### config.mk
export PLATFORM = ihp-sg13g2
export DESIGN_NAME = vector_sweep_capture
export DESIGN_NICKNAME = d
export VERILOG_FILES = /design/src/rtl/sweep_pkg.sv /design/src/rtl/vector_sweep_capture.sv
export SDC_FILE = /design/constraint.sdc
export NUM_CORES = 1
export LEC_CHECK = 0
export BUFFER_PORTS_ARGS = -buffer_cell sg13g2_buf_2
export CORE_MARGIN = 20
export CORE_UTILIZATION = 50
export DETAILED_ROUTE_END_ITERATION = 8
export PLACE_DENSITY = 0.74
export SLEW_MARGIN = 25
export SYNTH_ARGS = -nofsm -noshare
export SYNTH_HDL_FRONTEND = slang
export SYNTH_SLANG_ARGS = --single-unit
export TNS_END_PERCENT = 5
### constraint.sdc
create_clock -name CK -period 1.49 [get_ports CK]
set_input_delay 0.0745 -clock CK [delete_from_list [all_inputs] [get_ports CK]]
set_output_delay 0.0745 -clock CK [all_outputs]
set_load 0.01 [all_outputs]
### src/rtl/sweep_pkg.sv
// Shared types for the exhaustive stimulus/capture sweep.
// State encoding and the pattern-count helper.
package sweep_pkg;

    typedef enum logic [1:0] {
        IDLE,
        DRIVE,
        DONE
    } sweep_state_t;

    function automatic int nvec(input int n_in);
        return 1 << n_in;
    endfunction

endpackage

### src/rtl/vector_sweep_capture.sv
// Drives every input pattern to a circuit, captures its output per pattern,
// and reports the response word against a golden word.
module vector_sweep_capture
    import sweep_pkg::*;
#(
    parameter int N_IN   = 3,
    parameter int SETTLE = 1,
    localparam int NVEC  = nvec(N_IN)
) (
    input  logic            CK,
    input  logic            reset,
    input  logic            start,
    input  logic [NVEC-1:0] golden,
    output logic [N_IN-1:0] dut_in,
    input  logic            dut_out,
    output logic            busy,
    output logic            resp_valid,
    input  logic            resp_ready,
    output logic [NVEC-1:0] resp,
    output logic            mismatch,
    output logic [N_IN-1:0] fail_idx
);

    localparam logic [3:0] SETTLE_C = 4'(SETTLE);

    sweep_state_t    state_q, state_d;
    logic [N_IN-1:0] idx_q, idx_d;
    logic [3:0]      cnt_q, cnt_d;
    logic [NVEC-1:0] gold_q, gold_d;
    logic [NVEC-1:0] resp_q, resp_d;
    logic            mis_q, mis_d;
    logic [N_IN-1:0] fail_q, fail_d;

    always_ff @(posedge CK or negedge reset) begin
        if (!reset) begin
            state_q <= IDLE;
            idx_q   <= '0;
            cnt_q   <= '0;
            gold_q  <= '0;
            resp_q  <= '0;
            mis_q   <= 1'b0;
            fail_q  <= '0;
        end else begin
            state_q <= state_d;
            idx_q   <= idx_d;
            cnt_q   <= cnt_d;
            gold_q  <= gold_d;
            resp_q  <= resp_d;
            mis_q   <= mis_d;
            fail_q  <= fail_d;
        end
    end

    always_comb begin
        state_d = state_q;
        idx_d   = idx_q;
        cnt_d   = cnt_q;
        gold_d  = gold_q;
        resp_d  = resp_q;
        mis_d   = mis_q;
        fail_d  = fail_q;
        unique case (state_q)
            IDLE: begin
                if (start) begin
                    state_d = DRIVE;
                    gold_d  = golden;
                    idx_d   = '0;
                    cnt_d   = '0;
                    resp_d  = '0;
                    mis_d   = 1'b0;
                    fail_d  = '0;
                end
            end
            DRIVE: begin
                if (cnt_q != SETTLE_C) begin
                    cnt_d = cnt_q + 4'd1;
                end else begin
                    resp_d[idx_q] = dut_out;
                    // only the first differing pattern is reported
                    if (dut_out != gold_q[idx_q] && !mis_q) begin
                        mis_d  = 1'b1;
                        fail_d = idx_q;
                    end
                    cnt_d = '0;
                    if (idx_q == '1) begin
                        state_d = DONE;
                    end else begin
                        idx_d = idx_q + N_IN'(1);
                    end
                end
            end
            DONE: begin
                if (resp_ready) begin
                    state_d = IDLE;
                end
            end
            default: state_d = IDLE;
        endcase
    end

    assign dut_in     = idx_q;
    assign busy       = (state_q == DRIVE);
    assign resp_valid = (state_q == DONE);
    assign resp       = resp_q;
    assign mismatch   = mis_q;
    assign fail_idx   = fail_q;

endmodule

# Yosys cells after proc, flatten, opt, wreduce, memory -nomap -nowiden
# Cells that the tools add are included.
dict set report classes {
  add_sub_neg 2
  order_cmp 2
  eq_ne 11
  n_mux 27
  n_reduce_logical 11
}
# op n
set op_table {}
lappend op_table {{2-to-1 mux 8 bit} 2}
lappend op_table {{case mux 8 bit (2 select lines)} 1}
lappend op_table {{2-to-1 mux 3 bit} 5}
lappend op_table {{case mux 3 bit (2 select lines)} 2}
lappend op_table {{AND reduction 4 bit} 3}
lappend op_table {{bitwise mux 8 bit} 1}
lappend op_table {{2-to-1 mux 2 bit} 4}
lappend op_table {{2-to-1 mux 4 bit} 2}
lappend op_table {{case mux 4 bit (2 select lines)} 1}
lappend op_table {{!= test 2 x 1 -> 1 bit, second input constant} 3}
lappend op_table {{!= test 2 bit, second input constant} 3}
lappend op_table {{case mux 2 bit (3 select lines)} 1}
lappend op_table {{2-to-1 mux 1 bit} 5}
lappend op_table {{adder 4 x 1 -> 4 bit, second input constant} 1}
lappend op_table {{less-than comparator 3 x 4 -> 1 bit, second input constant} 1}
lappend op_table {{!= test 4 x 1 -> 1 bit, second input constant} 1}
lappend op_table {{AND reduction 2 bit} 2}
lappend op_table {{adder 3 x 1 -> 3 bit, second input constant} 1}
lappend op_table {{binary-select mux 1 bit (select 3 bit)} 1}
lappend op_table {{demux 1 bit (select 3 bit)} 1}
lappend op_table {{equality test 3 bit, second input constant} 1}
lappend op_table {{>= comparator 3 x 1 -> 1 bit, second input constant} 1}
lappend op_table {{AND reduction 3 bit} 1}
lappend op_table {{equality test 2 x 1 -> 1 bit, second input constant} 1}
lappend op_table {{7 further kinds} 8}
dict set report totals {
  register_bits 29
  input_bits 13
  out_inout_bits 17
  wordCells 60
}

# Depth between registers and ports, before layout
# Gate-level depths: netlist of the first run.
dict set report logic_depth {
  ltp_word 7
  depth_mapped 8
  mapped_depth_nobuf 6
}

# Worst setup path before layout of the first run
# Ideal clock, no wire load.
dict set report synth_path {
  path_type {register to register}
  from {register idx_q[2], in the netlist dut_in[2]}
  to {register fail_q[0], in the netlist fail_idx[0]}
  setup_ns 0.118
  arrival_time_ns 1.157
  t_required_ns 1.372
  slack_ns 0.215
  path_stages_with_launch 7
  path_buffers 0
  period_less_slack_ns 1.275
  path_cell_list {dfrbpq_1 -> mux2_1 -> mux2_1 -> a221oi_1 -> xor2_1 -> or4_2 -> mux2_1}
}
dict set report synth_via {
  elab_chain_cells 6
}
# element line
set synth_rtl {}
lappend synth_rtl {{start, declared} vector_sweep_capture.sv:27} ;# logic [N_IN-1:0] idx_q, idx_d;
lappend synth_rtl {{start signal, assigned} vector_sweep_capture.sv:45} ;# idx_q <= idx_d;
lappend synth_rtl {{binary-select mux 1 bit (select 3 bit)} vector_sweep_capture.sv:80} ;# if (dut_out != gold_q[idx_q] && !mis_q) begin
lappend synth_rtl {{2-to-1 mux 1 bit (implied by the code)} vector_sweep_capture.sv:80}
lappend synth_rtl {{!= test 1 bit} vector_sweep_capture.sv:80}
lappend synth_rtl {{logical AND 1 bit} vector_sweep_capture.sv:80}
lappend synth_rtl {{!= test 2 x 1 -> 1 bit (no line)} n/a}
lappend synth_rtl {{AND reduction 4 bit (no line)} n/a}
lappend synth_rtl {{end signal, assigned} vector_sweep_capture.sv:50} ;# fail_q <= fail_d;
lappend synth_rtl {{end, declared} vector_sweep_capture.sv:32} ;# logic [N_IN-1:0] fail_q, fail_d;
# No other way between the ends. The select of a mux whose other input is x is not followed.
# A chain may end at the register's enable or synchronous reset.

# Final worst setup path of the first run
dict set report layout_path {
  from {register idx_q[2], in the netlist dut_in[2]}
  to {register fail_q[1], in the netlist fail_idx[1]}
}
# The elaborated chain is that of the path after synthesis.

==> flow_summary.ini, run 1 <==
[yosys]
synth_area_um2 = 2700
avgSynthCellArea_um2 = 18.2
seq_area_frac_synth_pct = 52.7
ys_types = 29
yosys_warnings = 1
syn_nets = 161
syn_inst = 148
synth_seq_cells = 29
synth_flop_cell = dfrbpq_1

[clock_tree]
cts_resized = 0
clockBufferDepth = 2
clkTransAtPathRegs_ps = 40
postCtsHoldBufs = 0
numCtsBuffers = 9
root_buffer = buf_4
h-tree-depth = 3
cts_tree = built
clk_latency_ps = 220
clock_sinks = 29
cts_setup_buffers = 0

[setup_path]
critPathRequiredTime_ps = 1580
worstSetupStartpointType = flop
cp.arrival_ps = 1460
crit_fanout = 8
endpoint_kind = flop
critPathKind = reg -> reg

[timing]
period_minus_slack_ps = 1360
finalHoldViolCount = 0
period_share_pct = 91.5
drv_fanout = 0
timing.fmax_mhz = 734
tns_ps = 0
slew_headroom_pct = 83.3
slew_violations = 0
tightest_slew_ps = 418
rsz0062_at_grt = false
timing.hold.ws_ps = 47.7
fin_skew_ps = 6.00
setup_viol = 0

[routing]
drt_first_pass_iters = 4
wl_per_cell_um = 24.1
drc_errors = 0
wl_mm = 4.73
ant_nets = 0
initialDrtViolationCount = 64
vias_per_cell = 5.98
vias = 1172

[worst_hold_path]
hold_path.class = in -> async

[power]
p_per_area_nw_per_um2 = 968
comb_power_share_pct = 32.0
switchingPower_uw = 815
cellLeakagePower_nw = 133
swShare_pct = 27.1
pwr-share-clk_pct = 13.6
max-vdd-ir-drop_v = 0.00615
p_seq_share_pct = 54.5
p_int_mw = 2.19

[run_status]
outcome = finished clean

[finish]
layout_commonest_cell = buf_2
drive_above_1_share_pct = 23.0
mostFrequentLayoutCells = buf_2, dfrbpq_1, mux2_1
area_growth_pct = 15.0
num-fill-cells = 264
diodes = 0
final_nets = 208

[global_routing]
antenna_found_initial = 0
grt_max_degree = 9
grt_pass1_wl_mm = 7.80
grt_use_total_pct = 5.64
grt_pass1_vias = 1269
grt_overflow = 0

[placement]
hpwl_mm = 3.82
gp_congestion = 0.507
portBuffers = 29

[floorplan]
core_area_um2 = 4960
num_rows = 18
initial_core_util_pct = 54.3
die-area_um2 = 12900
die_w_um = 113
taps = 0
die_y_um = 113
pin_count = 30

[job]
maxCapViolCount = 0
==> state kept, by name, summed over array words and instances (netlist names) <==
signal	count
cnt_q	4
dut_in	3
fail_idx	3
gold_q	8
mismatch	1
resp	8
state_q	2
==> power groups by stage <==
stage	logic [mW]	registers [mW]	clock network [mW]
3_5_place_dp	0.962	1.65	0
6_report	0.960	1.64	0.407
3_3_place_gp	0.921	1.64	0
5_1_grt	1.07	1.67	0.453
4_1_cts	0.967	1.64	0.416
2_1_floorplan	0.715	1.64	0
==> routing by layer <==
layer / up-vias / global-route usage [%] / wire, um
Metal5: - / 0 / 0
Metal4: 0 / 0.228 / 89
Metal3: 14 / 8.50 / 2060
Metal2: 536 / 14.6 / 2580
Metal1: 622 / - / -
==> worst max-delay path, stage by stage (launching register included) <==
cell	delay, ps
dfrbpq_1	190
buf_1	160
nor2b_1	80
mux2_1	130
a221oi_1	190
xor2_1	110
or4_2	250
mux2_1	150
==> synthesized netlist by cell type (2+ instances only) <==
library cell | instances | area, um2
nor2b_1 | 11 | 99.8
mux2_1 | 19 | 345
nand3_1 | 5 | 45.4
a21oi_1 | 9 | 81.6
or2_1 | 2 | 18.1
buf_8 | 3 | 70.8
nand2_1 | 12 | 87.1
nor4_1 | 2 | 21.8
inv_1 | 8 | 43.5
buf_1 | 2 | 14.5
nor2_1 | 13 | 94.3
dfrbpq_1 | 29 | 1420
buf_4 | 2 | 29.0
nor3_1 | 2 | 18.1
nand2b_1 | 5 | 45.4
a22oi_1 | 2 | 21.7
o21ai_1 | 10 | 90.7
==> stage by stage <==
| step | worst slack [ps] | instance area [um2] | utilization, % | total power, mW | instances |
|---|---|---|---|---|---|
| 4_1_cts | 135 | 3100 | 62.5 | 3.02 | 196 |
| 3_3_place_gp | 234 | 2960 | 59.5 | 2.56 | 184 |
| 5_1_grt | 12.6 | 3100 | 62.5 | 3.19 | 196 |
| 6_report | 127 | 3100 | 62.5 | 3.00 | 196 |
| 2_1_floorplan | 215 | 2700 | - | 2.35 | 148 |
| 3_5_place_dp | 150 | 2960 | 59.5 | 2.61 | 184 |
==> cell type report <==
class,instances,area [um2],area share [%]
Multi-Input combinational cell,102,1100,35.4
Inverter,9,54.4,1.75
Sequential cell,29,1420,45.8
Clock inverter,3,16.3,0.526
Timing Repair Buffer,44,381,12.3
Clock buffer,9,131,4.21
==> kinds of logic (layout without fill, tap and decap cells) <==
logic type	after synthesis	after routing	synth area share [%]
AND/OR/NAND/NOR	58	58	18.7
multiplexers	19	19	12.8
buffers and inverters	17	65	6.59
XOR/XNOR	1	1	0.538
flip-flops	29	29	52.7
AO/OA/AOI/OAI	24	24	8.74
==> worst paths after layout <==
| kind | from | endpoint | slack, ps | depth (start not counted) |
|---|---|---|---|---|
| max reg2reg | dut_in[2]$_DFFE_PN0P_ | fail_idx[1]$_DFFE_PN0P_ | 130 | 7 |
| min reg2reg | resp[6]$_DFFE_PN0P_ | resp[6]$_DFFE_PN0P_ | 290 | 2 |
| min | reset | gold_q[1]$_DFFE_PN0P_ | 50 | 1 |
| max | dut_in[2]$_DFFE_PN0P_ | fail_idx[1]$_DFFE_PN0P_ | 130 | 7 |
| max in group asynchronous | reset | mismatch$_DFFE_PN0P_ | 1020 | 3 |
| min in group CK | golden[5] | gold_q[5]$_DFFE_PN0P_ | 50 | 2 |
(Power assumes the default switching activity.)
==> inputs of run 2 (changes only) <==
--- a/config.mk
+++ b/config.mk
@@ -10,6 +10,7 @@
 export CORE_UTILIZATION = 50
 export DETAILED_ROUTE_END_ITERATION = 8
 export PLACE_DENSITY = 0.74
+export RECOVER_POWER = 100
 export SLEW_MARGIN = 25
 export SYNTH_ARGS = -nofsm -noshare
 export SYNTH_HDL_FRONTEND = slang
==> run 2 against run 1 <==
Net effect: via count fell by 0.17%; critical path depth did not move; critical endpoint unchanged; die area did not move; combinational power fell by 4.5%; utilization fell by 0.99 points; largest power group unchanged.
==> flow_summary.ini, run 2 (same netlist as run 1, synthesis figures left out) <==
[run_status]
outcome = finished clean

[clock_tree]
h-tree-depth = 3
clk_latency_ps = 220
clkTransAtPathRegs_ps = 40
cts_tree = built
cts_setup_buffers = 0
numCtsBuffers = 9
clockBufferDepth = 2
cts_resized = 0
clock_sinks = 29
postCtsHoldBufs = 0
root_buffer = buf_4

[global_routing]
grt_overflow = 0
grt_use_total_pct = 5.64
grt_max_degree = 9
grt_pass1_vias = 1269
grt_pass1_wl_mm = 7.80
antenna_found_initial = 0

[worst_hold_path]
hp-start = golden[5]
hold_path.class = in -> reg
hold_end = gold_q[5]$_DFFE_PN0P_
hold_depth = 2

[power]
cellLeakagePower_nw = 133
max-vdd-ir-drop_v = 0.00618
total_power_mw = 2.96
p_per_area_nw_per_um2 = 969

[floorplan]
die_w_um = 113
taps = 0
initial_core_util_pct = 54.3
pin_count = 30
num_rows = 18
die_y_um = 113
core_area_um2 = 4960
die-area_um2 = 12900

[setup_path]
r2r_end = fail_idx[1]$_DFFE_PN0P_
critPathRequiredTime_ps = 1590
critPathKind = reg -> reg
startpoint = dut_in[2]$_DFFE_PN0P_
rr_worst_depth = 7
cp.arrival_ps = 1460
crit_fanout = 8
reg2reg_setup_slack_ps = 130
worstSetupStartpointType = flop
endpoint_kind = flop
r2r_start = dut_in[2]$_DFFE_PN0P_

[finish]
fin_cells = 196
area_growth_pct = 13.2
layout_commonest_cell = buf_1
diodes = 0
drive_above_1_share_pct = 12.2
finish.instance_area_um2 = 3050
mostFrequentLayoutCells = buf_1, dfrbpq_1, mux2_1
final_nets = 208

[routing]
vias_per_cell = 5.97
drt_first_pass_iters = 4
vias = 1170
wl_mm = 4.71
wl_per_cell_um = 24.0
ant_nets = 0
drc_errors = 0
initialDrtViolationCount = 49

[timing]
fin_skew_ps = 5.31
period_minus_slack_ps = 1360
drv_fanout = 0
rsz0062_at_grt = false
tns_ps = 0
slew_violations = 0
tightest_slew_ps = 381
timing.fmax_mhz = 734
setup_viol = 0
finalHoldViolCount = 0
slew_headroom_pct = 84.8
period_share_pct = 91.5

[placement]
hpwl_mm = 3.82
place_inst = 184
place_area_um2 = 2960
portBuffers = 29
gp_congestion = 0.507

[job]
maxCapViolCount = 0
[run 2: changes by cell type in the layout (fill, tap and decap cells not counted)]
cell	delta
buf_2	-18
buf_1	+19
a21oi_2	-1
buf_4	-1
nor2_1	+1
nor2_2	-1
a21oi_1	+1
[run 2: how the worst max path moves through the flow]
| stage | endpoint | cells after the start | slack, ps |
|---|---|---|---|
| global placement | fail_idx[2]$_DFFE_PN0P_ | 8 | 230 |
| CTS | fail_idx[1]$_DFFE_PN0P_ | 7 | 140 |
| detailed placement | fail_idx[1]$_DFFE_PN0P_ | 7 | 150 |
| floorplan | fail_idx[0]$_DFFE_PN0P_ | 6 | 210 |
| global route | fail_idx[1]$_DFFE_PN0P_ | 7 | 10 |
| finish | fail_idx[1]$_DFFE_PN0P_ | 7 | 130 |
[run 2: through the flow]
| step | utilization, % | hold slack (ps) | worst slack (ps) |
|---|---|---|---|
| 6_report | 61.5 | 46.6 | 127 |
| 5_1_grt | 61.5 | 30.3 | 12.4 |
| 4_1_cts | 62.5 | 40.8 | 135 |
| 3_5_place_dp | 59.5 | 266 | 150 |
| 3_3_place_gp | 59.5 | 261 | 234 |
| 2_1_floorplan | - | 172 | 215 |
[run 2: per-layer routing]
layer | routed length, um | track usage [%] | share of wire (%)
Metal5 | 0 | 0 | 0
Metal4 | 98 | 0.228 | 2.1
Metal3 | 2050 | 8.50 | 44
Metal2 | 2560 | 14.6 | 54
[run 2: layout make-up]
| class | count | area, um2 |
|---|---|---|
| inverter | 9 | 54.4 |
| clock inverter | 3 | 16.3 |
| sequential | 29 | 1420 |
| multi-input combinational | 102 | 1090 |
| clock buffer | 9 | 131 |
| fill | 274 | 1910 |
| timing repair buffer | 44 | 341 |
[run 2: worst max-delay path, stage by stage (launching register included)]
cell,delay [ps]
dfrbpq_1,190
buf_1,160
nor2b_1,70
mux2_1,130
a221oi_1,190
xor2_1,110
or4_2,250
mux2_1,150
[run 2: where the power goes]
| group | switching (mW) | internal (mW) |
|---|---|---|
| registers | 0.143 | 1.49 |
| logic | 0.482 | 0.435 |
| clock network | 0.180 | 0.226 |
==> inputs of run 3 (changes only) <==
--- a/config.mk
+++ b/config.mk
@@ -6,7 +6,6 @@
 export NUM_CORES = 1
 export LEC_CHECK = 0
 export BUFFER_PORTS_ARGS = -buffer_cell sg13g2_buf_2
-export CORE_MARGIN = 20
 export CORE_UTILIZATION = 50
 export DETAILED_ROUTE_END_ITERATION = 8
 export PLACE_DENSITY = 0.74
==> run 3 against run 2 <==
Net effect: first-iteration DRC count rose by 45%; setup slack got worse by 36 ps; clock skew is 1.6 ps lower; final area down 0.18%; non-clock buffer count decreased by 2; die area down 8.6%; utilization is 3.3 points lower; power about the same; routed wire length fell by 0.42%; final cell count down 1.0%; register-to-register slack got worse by 40 ps; highest routed layer unchanged.
==> flow_summary.ini, run 3 (same netlist as run 1, synthesis figures left out) <==
[routing]
vias = 1137
wl_mm = 4.69
ant_nets = 0
wl_per_cell_um = 24.2
vias_per_cell = 5.86
drc_errors = 0
drt_first_pass_iters = 4
initialDrtViolationCount = 71

[clock_tree]
cts_resized = 0
clkTransAtPathRegs_ps = 40
clockBufferDepth = 2
root_buffer = buf_4
h-tree-depth = 3
clock_sinks = 29
cts_tree = built
clk_latency_ps = 210
cts_setup_buffers = 0
postCtsHoldBufs = 0
numCtsBuffers = 9

[timing]
fin_skew_ps = 3.74
drv_fanout = 0
setup_viol = 0
period_minus_slack_ps = 1400
tightest_slew_ps = 414
timing.fmax_mhz = 715
rsz0062_at_grt = false
period_share_pct = 93.9
slew_violations = 0
slew_headroom_pct = 83.5
tns_ps = 0
timing.hold.ws_ps = 47.2
finalHoldViolCount = 0

[global_routing]
grt_pass1_vias = 1198
grt_pass1_wl_mm = 7.62
antenna_found_initial = 0
grt_overflow = 0
grt_use_total_pct = 5.99
grt_max_degree = 9

[floorplan]
taps = 0
num_rows = 19
die_w_um = 108
initial_core_util_pct = 51.5
die_y_um = 108
die-area_um2 = 11800
pin_count = 30
core_area_um2 = 5240

[power]
cellLeakagePower_nw = 146
p_per_area_nw_per_um2 = 970
max-vdd-ir-drop_v = 0.00800

[run_status]
outcome = finished clean

[setup_path]
cp.arrival_ps = 1490
crit_fanout = 8
critical-path-top-cell-by-count = mux2_1
endpoint_kind = flop
crit_chain = buf_2 > nor2b_1 > mux2_1 > a221oi_1 > xor2_1 > or4_2 > mux2_1
reg2reg_setup_slack_ps = 90
r2r_start = dut_in[2]$_DFFE_PN0P_
critPathSlowestCell = or4_2
rr_worst_depth = 7
startpoint = dut_in[2]$_DFFE_PN0P_
critPathRequiredTime_ps = 1580
worstSetupEndpoint = fail_idx[0]$_DFFE_PN0P_
r2r_end = fail_idx[0]$_DFFE_PN0P_
max_stage_delay_ps = 250
critPathKind = reg -> reg
worstSetupStartpointType = flop

[finish]
area_growth_pct = 13.0
drive_above_1_share_pct = 13.4
diodes = 0
finish.instance_area_um2 = 3050
layout_commonest_cell = dfrbpq_1
fin_cells = 194
mostFrequentLayoutCells = dfrbpq_1, buf_1, mux2_1
final_nets = 206

[job]
maxCapViolCount = 0

[placement]
hpwl_mm = 3.73
place_area_um2 = 2960
portBuffers = 29
place_inst = 182
gp_congestion = 0.487

[worst_hold_path]
hp-start = golden[2]
hold_path.class = in -> reg
## run 3: changes by cell type in the layout (fill, tap and decap cells not counted), sizes merged
cell,previous run,this run
buf,53,51
## run 3: worst min path at each step
| stage | slack, ps | endpoint | depth (start not counted) |
|---|---|---|---|
| 2_1_floorplan | 170 | cnt_q[0]$_DFFE_PN0P_ | 0 |
| 3_3_place_gp | 260 | state_q[1]$_DFFE_PN0P_ | 3 |
| 3_5_place_dp | 260 | gold_q[2]$_DFFE_PN0P_ | 2 |
| 4_1_cts | 40 | gold_q[2]$_DFFE_PN0P_ | 2 |
| 5_1_grt | 30 | gold_q[2]$_DFFE_PN0P_ | 2 |
| 6_report | 50 | gold_q[2]$_DFFE_PN0P_ | 2 |
## run 3: layout make-up
type,instances,area (um2)
clock inverters,3,16.3
clock buffers,9,131
multi-input cells,102,1090
flip-flops and latches,29,1420
inverters,9,54.4
repair buffers,42,336
fillers,318,2190
## run 3: metal layers
metal | vias to the layer above | track usage [%] | routed length, um
Metal1 | 612 | - | -
Metal2 | 502 | 16.1 | 2640
Metal3 | 23 | 8.81 | 1970
Metal4 | 0 | 0 | 79
Metal5 | - | 0 | 0
## run 3: metrics by stage
| step | utilization, % | worst slack, ps | power [mW] |
|---|---|---|---|
| global placement | 56.4 | 164 | 2.56 |
| detailed placement | 56.4 | 82.3 | 2.61 |
| global route | 58.2 | 24.8 | 3.14 |
| floorplan | - | 215 | 2.35 |
| finish | 58.2 | 91.6 | 2.96 |
| CTS | 59.2 | 61.2 | 3.02 |
## run 3: worst max-delay path: cells and delay by family (launching register included)
family,cells,cell delay [ps]
AND/OR/NAND/NOR,2,300
multiplexers,2,260
flip-flops,1,240
AO/OA/AOI/OAI,1,210
buffers and inverters,1,150
XOR/XNOR,1,120
## run 3: report_power, final
group          switching (mW)  internal (mW)
logic                   0.463          0.434
clock network           0.179          0.226
registers               0.164           1.49
total                   0.806           2.15
